$ cat src/rtl/seq_detect_param_if.sv
// Bus bundle for the parametrised serial sequence detector.
// Stream, pattern/mask controls and match status.
interface seq_detect_param_if #(
   parameter int N  = 4,
   parameter int CW = 8
);
   logic          x_valid;
   logic          x;
   logic [N-1:0]  pattern;
   logic [N-1:0]  mask;
   logic          overlap;
   logic          clear_cnt;
   logic          z;
   logic [CW-1:0] match_count;
   logic          cnt_sat;

   modport master (
      output x_valid, x, pattern, mask, overlap, clear_cnt,
      input  z, match_count, cnt_sat
   );

   modport slave (
      input  x_valid, x, pattern, mask, overlap, clear_cnt,
      output z, match_count, cnt_sat
   );
endinterface

$ cat src/rtl/seq_detect_param.sv
// Parametrised serial sequence detector with masked compare,
// overlap select and a saturating match counter.
module seq_detect_param #(
   parameter int N  = 4,
   parameter int CW = 8
) (
   input logic               clk,
   input logic               reset,
   seq_detect_param_if.slave bus
);
   localparam int FW = $clog2(N + 1);
   localparam logic [FW-1:0] FULL = FW'(N);
   localparam logic [CW-1:0] CMAX = {CW{1'b1}};

   logic [N-1:0]  hist_q, hist_d;
   logic [FW-1:0] fill_q, fill_d;
   logic [FW-1:0] fill_nx;
   logic          z_q, z_d;
   logic [CW-1:0] cnt_q, cnt_d;
   logic          sat_q, sat_d;
   logic          match;

   // Shift in qualified bits, track fill level and detect a match.
   always_comb begin
      hist_d  = hist_q;
      fill_d  = fill_q;
      fill_nx = fill_q;
      match   = 1'b0;
      if (bus.x_valid) begin
         hist_d  = {hist_q[N-2:0], bus.x};
         fill_nx = (fill_q == FULL) ? FULL : fill_q + 1'b1;
         match   = (fill_nx == FULL) &&
                   (((hist_d ^ bus.pattern) & bus.mask) == '0);
         fill_d  = (match && !bus.overlap) ? '0 : fill_nx;
      end
   end

   // Saturating counter; a clear beats a simultaneous match.
   always_comb begin
      cnt_d = cnt_q;
      sat_d = sat_q;
      z_d   = match;
      if (bus.clear_cnt) begin
         cnt_d = '0;
         sat_d = 1'b0;
      end else if (match && cnt_q != CMAX) begin
         cnt_d = cnt_q + 1'b1;
         sat_d = (cnt_d == CMAX);
      end
   end

   // State registers with synchronous reset.
   always_ff @(posedge clk) begin
      if (reset) begin
         hist_q <= '0;
         fill_q <= '0;
         z_q    <= 1'b0;
         cnt_q  <= '0;
         sat_q  <= 1'b0;
      end else begin
         hist_q <= hist_d;
         fill_q <= fill_d;
         z_q    <= z_d;
         cnt_q  <= cnt_d;
         sat_q  <= sat_d;
      end
   end

   assign bus.z           = z_q;
   assign bus.match_count = cnt_q;
   assign bus.cnt_sat     = sat_q;
endmodule
$ cat src/flat_wrapper.sv
// flat-port wrapper written by rule: the top's interface ports become plain ports
module seq_detect_param_flat 
#(
   parameter int N  = 4,
   parameter int CW = 8
)
  (clk, reset, bus_x_valid, bus_x, bus_pattern, bus_mask, bus_overlap, bus_clear_cnt, bus_z, bus_match_count, bus_cnt_sat);
  seq_detect_param_if #(.N(N), .CW(CW)) bus_i ();
  input logic clk;
  input logic reset;
  input wire logic [$bits(bus_i.x_valid)-1:0] bus_x_valid;
  input wire logic [$bits(bus_i.x)-1:0] bus_x;
  input wire logic [$bits(bus_i.pattern)-1:0] bus_pattern;
  input wire logic [$bits(bus_i.mask)-1:0] bus_mask;
  input wire logic [$bits(bus_i.overlap)-1:0] bus_overlap;
  input wire logic [$bits(bus_i.clear_cnt)-1:0] bus_clear_cnt;
  output wire logic [$bits(bus_i.z)-1:0] bus_z;
  output wire logic [$bits(bus_i.match_count)-1:0] bus_match_count;
  output wire logic [$bits(bus_i.cnt_sat)-1:0] bus_cnt_sat;
  assign bus_i.x_valid = bus_x_valid;
  assign bus_i.x = bus_x;
  assign bus_i.pattern = bus_pattern;
  assign bus_i.mask = bus_mask;
  assign bus_i.overlap = bus_overlap;
  assign bus_i.clear_cnt = bus_clear_cnt;
  assign bus_z = bus_i.z;
  assign bus_match_count = bus_i.match_count;
  assign bus_cnt_sat = bus_i.cnt_sat;
  seq_detect_param #(.N(N), .CW(CW)) u_core (.clk(clk), .reset(reset), .bus(bus_i));
endmodule
$ cat config.mk
export PLATFORM = ihp-sg13g2
export DESIGN_NAME = seq_detect_param_flat
export DESIGN_NICKNAME = d
export VERILOG_FILES = /design/src/rtl/seq_detect_param_if.sv /design/src/rtl/seq_detect_param.sv /design/src/flat_wrapper.sv
export SDC_FILE = /design/constraint.sdc
export NUM_CORES = 1
export LEC_CHECK = 0
export BUFFER_PORTS_ARGS = -buffer_cell sg13g2_buf_2
export CAP_MARGIN = 20
export CORE_AREA = 20 20 83 86
export CTS_BUF_LIST = sg13g2_buf_8
export DETAILED_ROUTE_END_ITERATION = 8
export DIE_AREA = 0 0 103 106
export HOLD_SLACK_MARGIN = 0.12
export PLACE_DENSITY = 0.61
export SLEW_MARGIN = 5
export SYNTH_ARGS = -nofsm -noshare
export SYNTH_HDL_FRONTEND = slang
export SYNTH_SLANG_ARGS = --single-unit
$ cat constraint.sdc
create_clock -name clk -period 2.1 [get_ports clk]
set_input_delay 0.315 -clock clk [delete_from_list [all_inputs] [get_ports clk]]
set_output_delay 0.315 -clock clk [all_outputs]
set_load 0.01 [all_outputs]
# [Yosys cells after proc, flatten, opt, wreduce, memory -nomap -nowiden]
# Cells that the tools add are included.
[word_totals] output_inout_bits=10 reg_bits=16 word_cells=22
[classes] bitwise_logic=2 eq_ne=4 mux=3 n_addsub=2 reduce_logical=6
[op_table] op="$add 8x1->8 const B" n=1
[op_table] op="$eq 8x8->1 const B" n=1
[op_table] op="$ne 8x8->1 const B" n=1
[op_table] op="$eq 3x3->1 const B" n=2
[op_table] op="$mux 3" n=2
[op_table] op="$and 4x4->4" n=1
[op_table] op="$logic_not 4->1" n=1
[op_table] op="$xor 4x4->4" n=1
[op_table] op="$add 3x1->3 const B" n=1
[op_table] op="$logic_and 1x1->1" n=3
[op_table] op="$reduce_or 2->1" n=1
[op_table] op="$logic_not 1->1" n=1
[op_table] op="$mux 1" n=1

# [Logic depth before layout (Yosys ltp)]
# Gate-level depths: netlist (run 1).
[depth] ltp_word=6 mapped_depth=7 depth_no_buf=5

# [Worst setup path before layout (run 1)]
# No wires, ideal clock.
[synth_path] kind="input -> register" start="input bus_pattern[3]" end="register u_core.cnt_q[5], in the netlist u_core.bus.match_count[5]" slack_ns=1.016 t_arrival_ns=0.960 stages=6 path_buffers=1 required_ns=1.976 setup_ns=0.124 path_cell_list="xor2_1 > a22oi_1 > nand4_1 > buf_4 > or4_1 > a21oi_1"
[synth_via] elab_chain_cells=6
[synth_rtl] element="start: declaration" line_no="flat_wrapper.sv:13" text="input wire logic [$bits(bus_i.pattern)-1:0] bus_pattern;"
[synth_rtl] element="$xor 4x4->4" line_no="seq_detect_param.sv:33" text="(((hist_d ^ bus.pattern) & bus.mask) == '0);"
[synth_rtl] element="$and 4x4->4" line_no="seq_detect_param.sv:33"
[synth_rtl] element="$logic_not 4->1" line_no="seq_detect_param.sv:33"
[synth_rtl] element="$logic_and 1x1->1" line_no="seq_detect_param.sv:32" text="match = (fill_nx == FULL) &&"
[synth_rtl] element="$mux 1" line_no="seq_detect_param.sv:29" text="if (bus.x_valid) begin"
[synth_rtl] element="$logic_and 1x1->1" line_no="seq_detect_param.sv:46" text="end else if (match && cnt_q != CMAX) begin"
[synth_rtl] element="end signal: assignment" line_no="seq_detect_param.sv:64" text="cnt_q <= cnt_d;"
[synth_rtl] element="end: declaration" line_no="seq_detect_param.sv:19" text="logic [CW-1:0] cnt_q, cnt_d;"
# No other way between the ends.
# A chain may end at the register's enable or synchronous reset.

# [Final worst setup path (run 1)]
[layout_path] start="input bus_pattern[3]" end="register u_core.cnt_q[1], in the netlist u_core.bus.match_count[1]"
# Same word-level chain as after synthesis.

==> metrics.md, run 1 <==
| Metric | Value |
|---|---|
| DR pass1 iterations | `4` |
| Avg Vias per Cell | `around 5.4` |
| Cells after synthesis | `around 100` |
| Mapped cell area | `about 0.0016 mm2` |
| Number of buffers and inverters on the critical path | `2` |
| Via count | `around 800` |
| Min Clock Period, post-route | `between 1000 and 1500 ps` |
| Seq/Total Area, Yosys | `around half` |
| Worst r2r src | `u_core.hist_q[0]` |
| Overflow after GRT | `0` |
| Port-buffer cells | `23` |
| Worst endpoint data arrival time | `1380 ps` |
| Synth area leaders | `dfrbpq_1 48%, o21ai_1 6.7%, nand2_1 5.4%` |
| Clock transition at path regs | `around 20 ps` |
| Sw Share | `between 10% and 20%` |
| Max-slew violations | `0` |
| Cell Int Power | `0.608 mW` |
| Gpl congestion | `0.493` |
| Pins over their fanout limit | `0` |
| Actual slew at the worst max-slew pin | `around 320 ps` |
| Max-Cap Viols | `0` |
| Achievable Freq | `around 0.73 GHz` |
| Initial Utilization | `43.0%` |
| Synth area leader | `dfrbpq_1` |
| Overall Power | `approximately 0.7 mW` |
| Lkg Pwr | `117 nW` |
| RSZ-0062 raised after global routing | `no` |
| Initial antenna violation count | `0` |
| # setup viols final | `0` |
| Die area | `roughly 0.011 mm2` |
| Fillers | `roughly 220` |
| Clk pwr share | `~37%` |
| YS warnings | `1` |
| Top delay family on crit path | `simple AND/OR/NAND/NOR gates` |
| Netlist cell types | `23` |
| All-Layer GR Usage | `4.32%` |
| Top-area cell type share of the netlist area | `about half` |
| Worst Clk Skew | `between 1.5 and 2 ps` |
| Ant diodes | `0` |
| Worst-path cell chain | `buf_2, xor2_1, a22oi_1, nand4_1, buf_1, or3_2, a21oi_1` |
| Maximum VDD drop | `between 0.004 and 0.005 V` |
| Clk buf depth | `2` |
| Status | `complete, no violations` |
| CP peak stage delay | `approximately 320 ps` |
| Syn avg cell area | `15.7 um2` |
| Hpwl dp | `between 2000 and 2500 um` |
| CTS buffer count | `5` |
| DRC | `0` |
| Pwr/cell area | `roughly 350 mW/mm2` |
| Switch Pwr | `0.104 mW` |
| Well-tap cell count | `0` |
| Site Rows | `16` |
| Logic pwr share | `4.2%` |
| Quantity of gates resized following cts | `0` |
| Worst Path Max Fanout | `7` |
| # hold bufs at CTS | `0` |
| First-pass GRT wire length | `approximately 5000 um` |
| Crit path kind | `input port to register` |
| Clock insertion delay at the later pin of the skew report | `about 140 ps` |
| Final nets | `~160` |
| Slowest-stage cell, CP | `nand4_1` |
| Die width | `~100 um` |
| Worst hold path type | `register to register` |
| Fraction of layout cells with a size suffix above 1 | `22.1%` |
| Max H-tree Level | `2` |
| Detail Route Antenna Nets | `0` |
| P&R area growth vs syn | `25.1%` |
| Die Ht | `between 100 and 150 um` |
| TritonCTS clock tree | `built` |
| Largest net degree at the start of global routing | `9` |
| Worst setup path startpoint | `bus_pattern[3]` |
| Clock sinks | `16` |
| Hold Crit Start | `u_core.bus.cnt_sat` |
| WL final | `2980 um` |
| Yosys reg bits | `16` |
| Routed WL per cell | `20.5 um` |
| Setup crit end kind | `register` |
| IO Count | `24` |
| Startpoint Class | `input port` |
| DR iter-0 viols | `12` |
| Post-CTS Setup Bufs | `0` |
| Fin crit share | `about two thirds` |
| Slew headroom | `87.3%` |
| Sequential power share | `around three fifths` |
| Setup TNS | `0 ps` |
| Root Driver | `buf_8` |
| Fin. Hold Viols | `0` |
| Core area | `roughly 0.0038 mm2` |
| Critical path required time | `roughly 2100 ps` |
| Vias in the first global route | `roughly 820` |
-- per-layer routing --
layer	up-vias	track usage (%)	share of wire (%)	wire, um
Metal2	338	11.1	53	1580
Metal1	442	-	-	-
Metal5	-	0	0	0
Metal3	8	6.81	46	1380
Metal4	0	0	0.57	17
-- synthesized netlist by cell type --
| library cell | n |
|---|---|
| a21oi_1 | 9 |
| a22oi_1 | 2 |
| and2_1 | 1 |
| and4_1 | 1 |
| buf_1 | 3 |
| buf_4 | 1 |
| buf_8 | 1 |
| dfrbpq_1 | 16 |
| inv_1 | 6 |
| nand2_1 | 12 |
| nand2b_1 | 3 |
| nand3_1 | 5 |
| nand3b_1 | 3 |
| nand4_1 | 6 |
| nor2_1 | 6 |
| nor2b_1 | 2 |
| nor3_1 | 1 |
| o21ai_1 | 12 |
| or2_1 | 1 |
| or3_2 | 3 |
| or4_1 | 2 |
| tiehi | 1 |
| xor2_1 | 6 |
-- kinds of logic (layout without fill, tap and decap cells) --
family,count (synthesis),in the layout,synth area share [%]
xor gates and xnor gates,6,6,5.37
DFF,16,16,48.3
and+or+nand+nor,46,46,27.1
buffers and inverters,11,38,5.70
AOI/OAI and AO/OA,23,23,13.1
other,1,16,0.447
-- per-stage QoR --
step                      hold WS (ps)  utilization [%]  setup WS [ps]  instances  cell area (um2)
after floorplan                    292                -           1020        118             1730
after global placement             291             50.6            620        140             1910
after detailed placement           293             50.6            590        140             1910
after CTS                          301             53.8            727        145             2030
after global routing               315             53.8            611        145             2030
final                              295             53.8            731        145             2030
-- power groups by stage --
stage	Combinational, mW	Clock [mW]	Sequential (mW)
4_1_cts	0.0297	0.264	0.422
6_report	0.0299	0.260	0.422
2_1_floorplan	0.0172	0	0.425
5_1_grt	0.0339	0.278	0.422
3_5_place_dp	0.0295	0	0.425
3_3_place_gp	0.0288	0	0.425
-- final timing paths --
check	endpoint	depth (start not counted)	slack, ps
max	u_core.bus.match_count[1]	7	730
max reg2reg	u_core.bus.match_count[1]	6	760
min	u_core.bus.cnt_sat	2	290
min reg2reg	u_core.bus.cnt_sat	2	290
-- cell usage in the layout (no fill, tap or decap), drive strengths merged --
cell type  Yosys  layout
a21oi          9       9
a22oi          2       2
and2           1       1
and4           1       1
buf            5      32
dfrbpq        16      16
inv            6       6
nand2         12      12
nand2b         3       3
nand3          5       5
nand3b         3       3
nand4          6       6
nor2           6       6
nor2b          2       2
nor3           1       1
o21ai         12      12
or2            1       1
or3            3       3
or4            2       2
tiehi          1      16
xor2           6       6
-- state kept, by name, indices dropped and copies added (netlist names) --
register,cells
u_core.bus.z,1
u_core.fill_q,3
u_core.bus.match_count,8
u_core.hist_q,3
u_core.bus.cnt_sat,1
-- worst reg2reg max path: cells and delay by family (launching register included) --
family | cells | stage delay, ps
and+or+nand+nor | 2 | 520
DFF | 1 | 190
buffers and inverters | 1 | 210
AOI/OAI and AO/OA | 2 | 180
xor gates and xnor gates | 1 | 110
-- area by class of cell --
cell class              count  area [um2]  area share [%]
tie cells                  16         116            5.72
clock buffers               5         118            5.81
flip-flops and latches     16         784            38.6
multi-input cells          75         738            36.4
repair buffers             27         240            11.8
inverters                   6        32.7            1.61
No activity file was read; power rests on OpenSTA's default activity.
==> run 2: changes to the inputs <==
clock period = 1.4 ns   (was 2.1 ns; I/O delays follow)
==> run 2 against run 1 <==
Net effect: via count is 2.8% lower; final cell count is 2.1% higher; sequential share of layout area is 0.55 points lower; routed wire length is 4.1% lower; first-iteration DRC count is 25% lower; register-to-register slack worse by 560 ps.
==> metrics.md, run 2 (synthesized netlist as in run 1, its figures left out) <==
| Metric | Value |
|---|---|
| Status | `complete, no violations` |
| Via count | `around 770` |
| Detail Route Antenna Nets | `0` |
| Slew headroom | `between 90 and 100%` |
| Die Ht | `106 um` |
| Clock insertion delay at the later pin of the skew report | `140 ps` |
| WL final | `about 2900 um` |
| Routed WL per cell | `19.3 um` |
| Clock sinks | `16` |
| Top delay family on crit path | `simple AND/OR/NAND/NOR gates` |
| Gpl congestion | `just under 0.5` |
| Maximum VDD drop | `0.00287 V` |
| Critical path required time | `approximately 1400 ps` |
| Initial Utilization | `between 40% and 50%` |
| # hold bufs at CTS | `0` |
| RR Endpoint | `u_core.bus.match_count[5]` |
| Min Hold Slack | `~260 ps` |
| Reg2Reg Depth | `6` |
| Reg2reg setup slack | `200 ps` |
| Fillers | `approximately 220` |
| Number of buffers and inverters on the critical path | `1` |
| Setup crit end kind | `register` |
| Max-Cap Viols | `0` |
| Fraction of layout cells with a size suffix above 1 | `between 20% and 30%` |
| Worst Path Max Fanout | `6` |
| Worst-path cell chain | `nand2b_1, o21ai_1, nand4_1, buf_2, or4_1, a21oi_1` |
| Pwr/cell area | `517 mW/mm2` |
| Hold Crit Start | `bus_x` |
| Setup TNS | `0 ps` |
| Port-buffer cells | `23` |
| Max H-tree Level | `2` |
| Worst endpoint data arrival time | `around 1200 ps` |
| Worst r2r src | `u_core.fill_q[0]` |
| Final worst slack | `around 200 ps` |
| Lkg Pwr | `about 120 nW` |
| Die width | `a little over 100 um` |
| Flip-flop and latch area | `between 700 and 800 um2` |
| Pre-CTS setup slack | `between 100 and 150 ps` |
| DR pass1 iterations | `3` |
| Initial antenna violation count | `0` |
| Hpwl dp | `around 2300 um` |
| Largest net degree at the start of global routing | `9` |
| DR iter-0 viols | `9` |
| Root Driver | `buf_8` |
| Final nets | `~160` |
| Die area | `roughly 0.011 mm2` |
| Quantity of gates resized following cts | `0` |
| Overall Power | `roughly 1.1 mW` |
| RSZ-0062 raised after global routing | `no` |
| Overflow after GRT | `0` |
| Site Rows | `16` |
| Pins over their fanout limit | `0` |
| Worst hold path type | `input port to register` |
| Fin crit share | `approximately 86%` |
| IO Count | `24` |
| Multi-input gate area | `between 700 and 800 um2` |
| Post-CTS Setup Bufs | `0` |
| Crit path kind | `register to register` |
| First-pass GRT wire length | `~4600 um` |
| Vias in the first global route | `between 700 and 800` |
| Min Clock Period, post-route | `between 1000 and 1500 ps` |
| # setup viols final | `0` |
| P&R area growth vs syn | `26.8%` |
| Most frequent cells in the layout | `24 x buf_2, 16 x dfrbpq_1, 16 x tiehi` |
| Worst Clk Skew | `approximately 1.7 ps` |
| Core area | `0.00377 mm2` |
| Fin. Hold Viols | `0` |
| Slowest-stage cell, CP | `nand4_1` |
| Well-tap cell count | `0` |
| Ant diodes | `0` |
| Actual slew at the worst max-slew pin | `between 200 and 250 ps` |
| TritonCTS clock tree | `built` |
| Clock transition at path regs | `20 ps` |
| Startpoint Class | `register` |
| Clk buf depth | `2` |
| Avg Vias per Cell | `approximately 5.2` |
| DRC | `0` |
| Max reg flops | `8` |
| Achievable Freq | `around 0.83 GHz` |
| CP peak stage delay | `approximately 230 ps` |
| Hold Crit Endpoint | `u_core.hist_q[0]` |
| Max-slew violations | `0` |
| Hold depth | `3` |
| Commonest non-fill, non-tap cell in the layout | `buf_2` |
| CTS buffer count | `5` |
| Final Core Density | `54.5%` |
| All-Layer GR Usage | `between 4 and 5%` |
## run 2: changes by cell type in the layout (fill, tap and decap cells not counted), sizes merged
cell / before / now
buf: 32 / 35
## run 2: power breakdown
group	switching (mW)	internal (mW)
clock network	0.124	0.262
registers	0.00481	0.629
logic	0.0229	0.0215
## run 2: cell type report
| cell class | count | area share, % |
|---|---|---|
| timing repair buffer | 30 | 13.1 |
| inverter | 6 | 1.59 |
| multi-input combinational | 75 | 35.9 |
| tie | 16 | 5.64 |
| clock buffer | 5 | 5.73 |
| sequential | 16 | 38.1 |
## run 2: per-stage QoR
stage,instances,instance area [um2]
floorplan,118,1730
global placement,143,1940
detailed placement,143,1940
CTS,148,2060
global route,148,2060
finish,148,2060
## run 2: tightest hold or removal path, cell delays in order
cell	delay [ps]
buf_2	60
nand2_1	40
a21oi_1	50
## run 2: metal layers
metal	share of wire, %	global-route usage (%)	up-vias	wire [um]
Metal1	-	-	445	-
Metal2	52	10.0	316	1480
Metal3	47	6.62	5	1340
Metal4	0.95	0	0	27
Metal5	0	0	-	0
## run 2: worst max path at each step
stage	from	to	slack [ps]	depth (start not counted)
floorplan	bus_pattern[3]	u_core.bus.match_count[5]	420	6
global placement	bus_pattern[3]	u_core.bus.match_count[5]	170	7
detailed placement	bus_pattern[3]	u_core.bus.match_count[5]	140	7
CTS	u_core.hist_q[0]	u_core.bus.match_count[5]	200	6
global route	u_core.fill_q[0]	u_core.bus.match_count[5]	110	6
finish	u_core.fill_q[0]	u_core.bus.match_count[5]	200	6
==> run 3: changes to the inputs <==
ABC_AREA = 1   (was default)
PLACE_DENSITY = 0.63   (was 0.61)
==> run 3 against run 2 <==
Net effect: design area grew 4.1%; synthesized area grew 5.3%; clock power is essentially flat; via count grew 11%; global-route usage grew 0.42 points; critical endpoint is now u_core.bus.match_count[1].
==> metrics.md, run 3 <==
| Metric | Value |
|---|---|
| Post-CTS Setup Bufs | `0` |
| Well-tap cell count | `0` |
| Port-buffer cells | `23` |
| Slew headroom | `between 90% and 100%` |
| Overflow after GRT | `0` |
| Final Core Density | `between 50% and 60%` |
| Max reg flops | `8` |
| Reg2reg setup slack | `around 220 ps` |
| RSZ-0062 raised after global routing | `no` |
| Setup TNS | `0 ps` |
| DR iter-0 viols | `51` |
| Slowest-stage cell, CP | `dfrbpq_1` |
| Startpoint Class | `register` |
| Seq/Total Area, Yosys | `a little under half` |
| Worst-path cell chain | `nand2_2, nor2_2, nand3_1, nor3_2, nor2_2, nand2_1, nand2_1, nor2_1` |
| Site Rows | `16` |
| Clk pwr share | `35.6%` |
| Die width | `just over 100 um` |
| Clk buf depth | `2` |
| Pins over their fanout limit | `0` |
| Netlist cell types | `19` |
| Quantity of gates resized following cts | `0` |
| Final Instance Count excl. Fillers | `175` |
| Worst Path Max Fanout | `6` |
| First-pass GRT wire length | `about 5200 um` |
| Worst Clk Skew | `between 0.4 and 0.5 ps` |
| Fin crit share | `84.3%` |
| Setup crit end kind | `register` |
| Commonest cells in the netlist | `37 x nand2_1, 22 x nor2_1, 17 x inv_1` |
| Cells after synthesis | `around 130` |
| Top sig layer | `Metal4` |
| Placed Cells | `170` |
| Overall Power | `1.08 mW` |
| Top-area cell type share of the netlist area | `between 40% and 50%` |
| Cell Int Power | `0.918 mW` |
| Worst endpoint data arrival time | `1190 ps` |
| Maximum VDD drop | `between 0.003 and 0.004 V` |
| Yosys reg bits | `16` |
| # setup viols final | `0` |
| Critical path required time | `1420 ps` |
| Hpwl dp | `roughly 2500 um` |
| Gpl congestion | `roughly 0.48` |
| YS warnings | `1` |
| Syn avg cell area | `approximately 13 um2` |
| Worst hold path type | `input port to register` |
| # hold bufs at CTS | `0` |
| DRC | `0` |
| Actual slew at the worst max-slew pin | `about 250 ps` |
| Synth area leaders | `dfrbpq_1 46%, nand2_1 16%, nor2_1 9.4%` |
| Routed WL per cell | `approximately 18 um` |
| Initial antenna violation count | `0` |
| IO Count | `24` |
| Min Hold Slack | `221 ps` |
| Metal3 Wirelength | `between 1000 and 1500 um` |
| Max-Cap Viols | `0` |
| Fin. Hold Viols | `0` |
| Lkg Pwr | `approximately 110 nW` |
| Most frequent cells in the layout | `37 x nand2_1, 23 x buf_2, 22 x nor2_1` |
| Min Clock Period, post-route | `roughly 1200 ps` |
| Clock insertion delay at the later pin of the skew report | `approximately 140 ps` |
| Top delay family on crit path | `simple AND/OR/NAND/NOR gates` |
| Number of buffers and inverters on the critical path | `0` |
| Core area | `approximately 0.0038 mm2` |
| Switch Pwr | `around 0.16 mW` |
| Die Ht | `106 um` |
| Fraction of layout cells with a size suffix above 1 | `around a fifth` |
| Max-slew violations | `0` |
| Final nets | `between 150 and 200` |
| All-Layer GR Usage | `between 4 and 5%` |
| CTS buffer count | `5` |
| Die area | `between 0.01 and 0.015 mm2` |
| Detail Route Antenna Nets | `0` |
| Clock sinks | `16` |
| Largest net degree at the start of global routing | `9` |
| CP peak stage delay | `210 ps` |
| DR pass1 iterations | `3` |
| Commonest non-fill, non-tap cell in the layout | `nand2_1` |
| Mapped cell area | `around 0.0017 mm2` |
| Achievable Freq | `roughly 0.85 GHz` |
| Count leader, synth | `nand2_1` |
| Top FF cell, synth | `dfrbpq_1` |
| Root Driver | `buf_8` |
| WL final | `between 3000 and 4000 um` |
| Logic pwr share | `between 5 and 6%` |
| Status | `complete, no violations` |
| Avg Vias per Cell | `around 4.8` |
| Pwr/cell area | `503 mW/mm2` |
| Clock transition at path regs | `20 ps` |
| Vias in the first global route | `898` |
| Metal2 wire length | `1910 um` |
| Via count | `between 800 and 900` |
| Sequential power share | `around 59%` |
| DR WL Metal4 | `~52 um` |
| P&R area growth vs syn | `25.5%` |
| TritonCTS clock tree | `built` |
| Ant diodes | `0` |
| Synth area leader | `dfrbpq_1` |
| Max H-tree Level | `2` |
| Initial Utilization | `a little under half` |
| Crit path kind | `register to register` |
| Sw Share | `around 15%` |
run 3: cell types whose count changed after synthesis, sizes merged, moves of 2 or more:
cell    before  now
a22oi        2    0
buf          5    1
inv          6   17
nand2       12   39
nand2b       3    0
nand3b       3    0
nand4        6    1
nor2         6   25
nor3         1    6
o21ai       12    4
or3          3    0
or4          2    0
xnor2        0    2
xor2         6    1
run 3: final timing paths:
kind,start,end,depth (start not counted)
hold / removal,reset,u_core.bus.z,2
hold reg to reg,u_core.bus.cnt_sat,u_core.bus.cnt_sat,2
setup / recovery,u_core.bus.match_count[0],u_core.bus.match_count[1],8
setup reg to reg,u_core.bus.match_count[0],u_core.bus.match_count[1],8
run 3: cells by family (layout without fill, tap and decap cells):
family	Yosys count	after routing	share of synthesized area [%]
AO/OA/AOI/OAI	13	13	6.91
XOR/XNOR	3	3	2.55
buffers and inverters	18	46	5.84
flip-flops	16	16	45.9
other	1	16	0.425
AND/OR/NAND/NOR	81	81	38.4
run 3: metrics by stage:
step | setup slack (ps) | area (um2)
floorplan | 339 | 1820
global placement | 239 | 2020
detailed placement | 210 | 2020
CTS | 220 | 2140
global route | 69.7 | 2140
finish | 220 | 2140
run 3: power by group through the flow:
stage	clock [mW]	sequential, mW	combinational [mW]
after floorplan	0	0.642	0.0342
after global placement	0	0.643	0.0528
after detailed placement	0	0.643	0.0545
after CTS	0.397	0.639	0.0548
after global routing	0.417	0.640	0.0643
final	0.384	0.639	0.0550
run 3: area by class of cell:
cell class                 instances  area (um2)
fill                             232        1630
inverter                          17        92.5
tie                               16         116
clock buffer                       5         118
sequential                        16         784
multi-input combinational         97         816
timing repair buffer              24         216
run 3: worst reg2reg max path, stage delays in order (launching register included):
cell	delay [ps]
dfrbpq_1	210
nand2_2	80
nor2_2	110
nand3_1	190
nor3_2	190
nor2_2	120
nand2_1	50
nand2_1	50
nor2_1	50
run 3: per-layer routing:
layer / GRT usage (%) / up-vias
Metal1: - / 498
Metal5: 0 / -
Metal3: 5.99 / 7
Metal2: 12.9 / 342
Metal4: 0 / 0
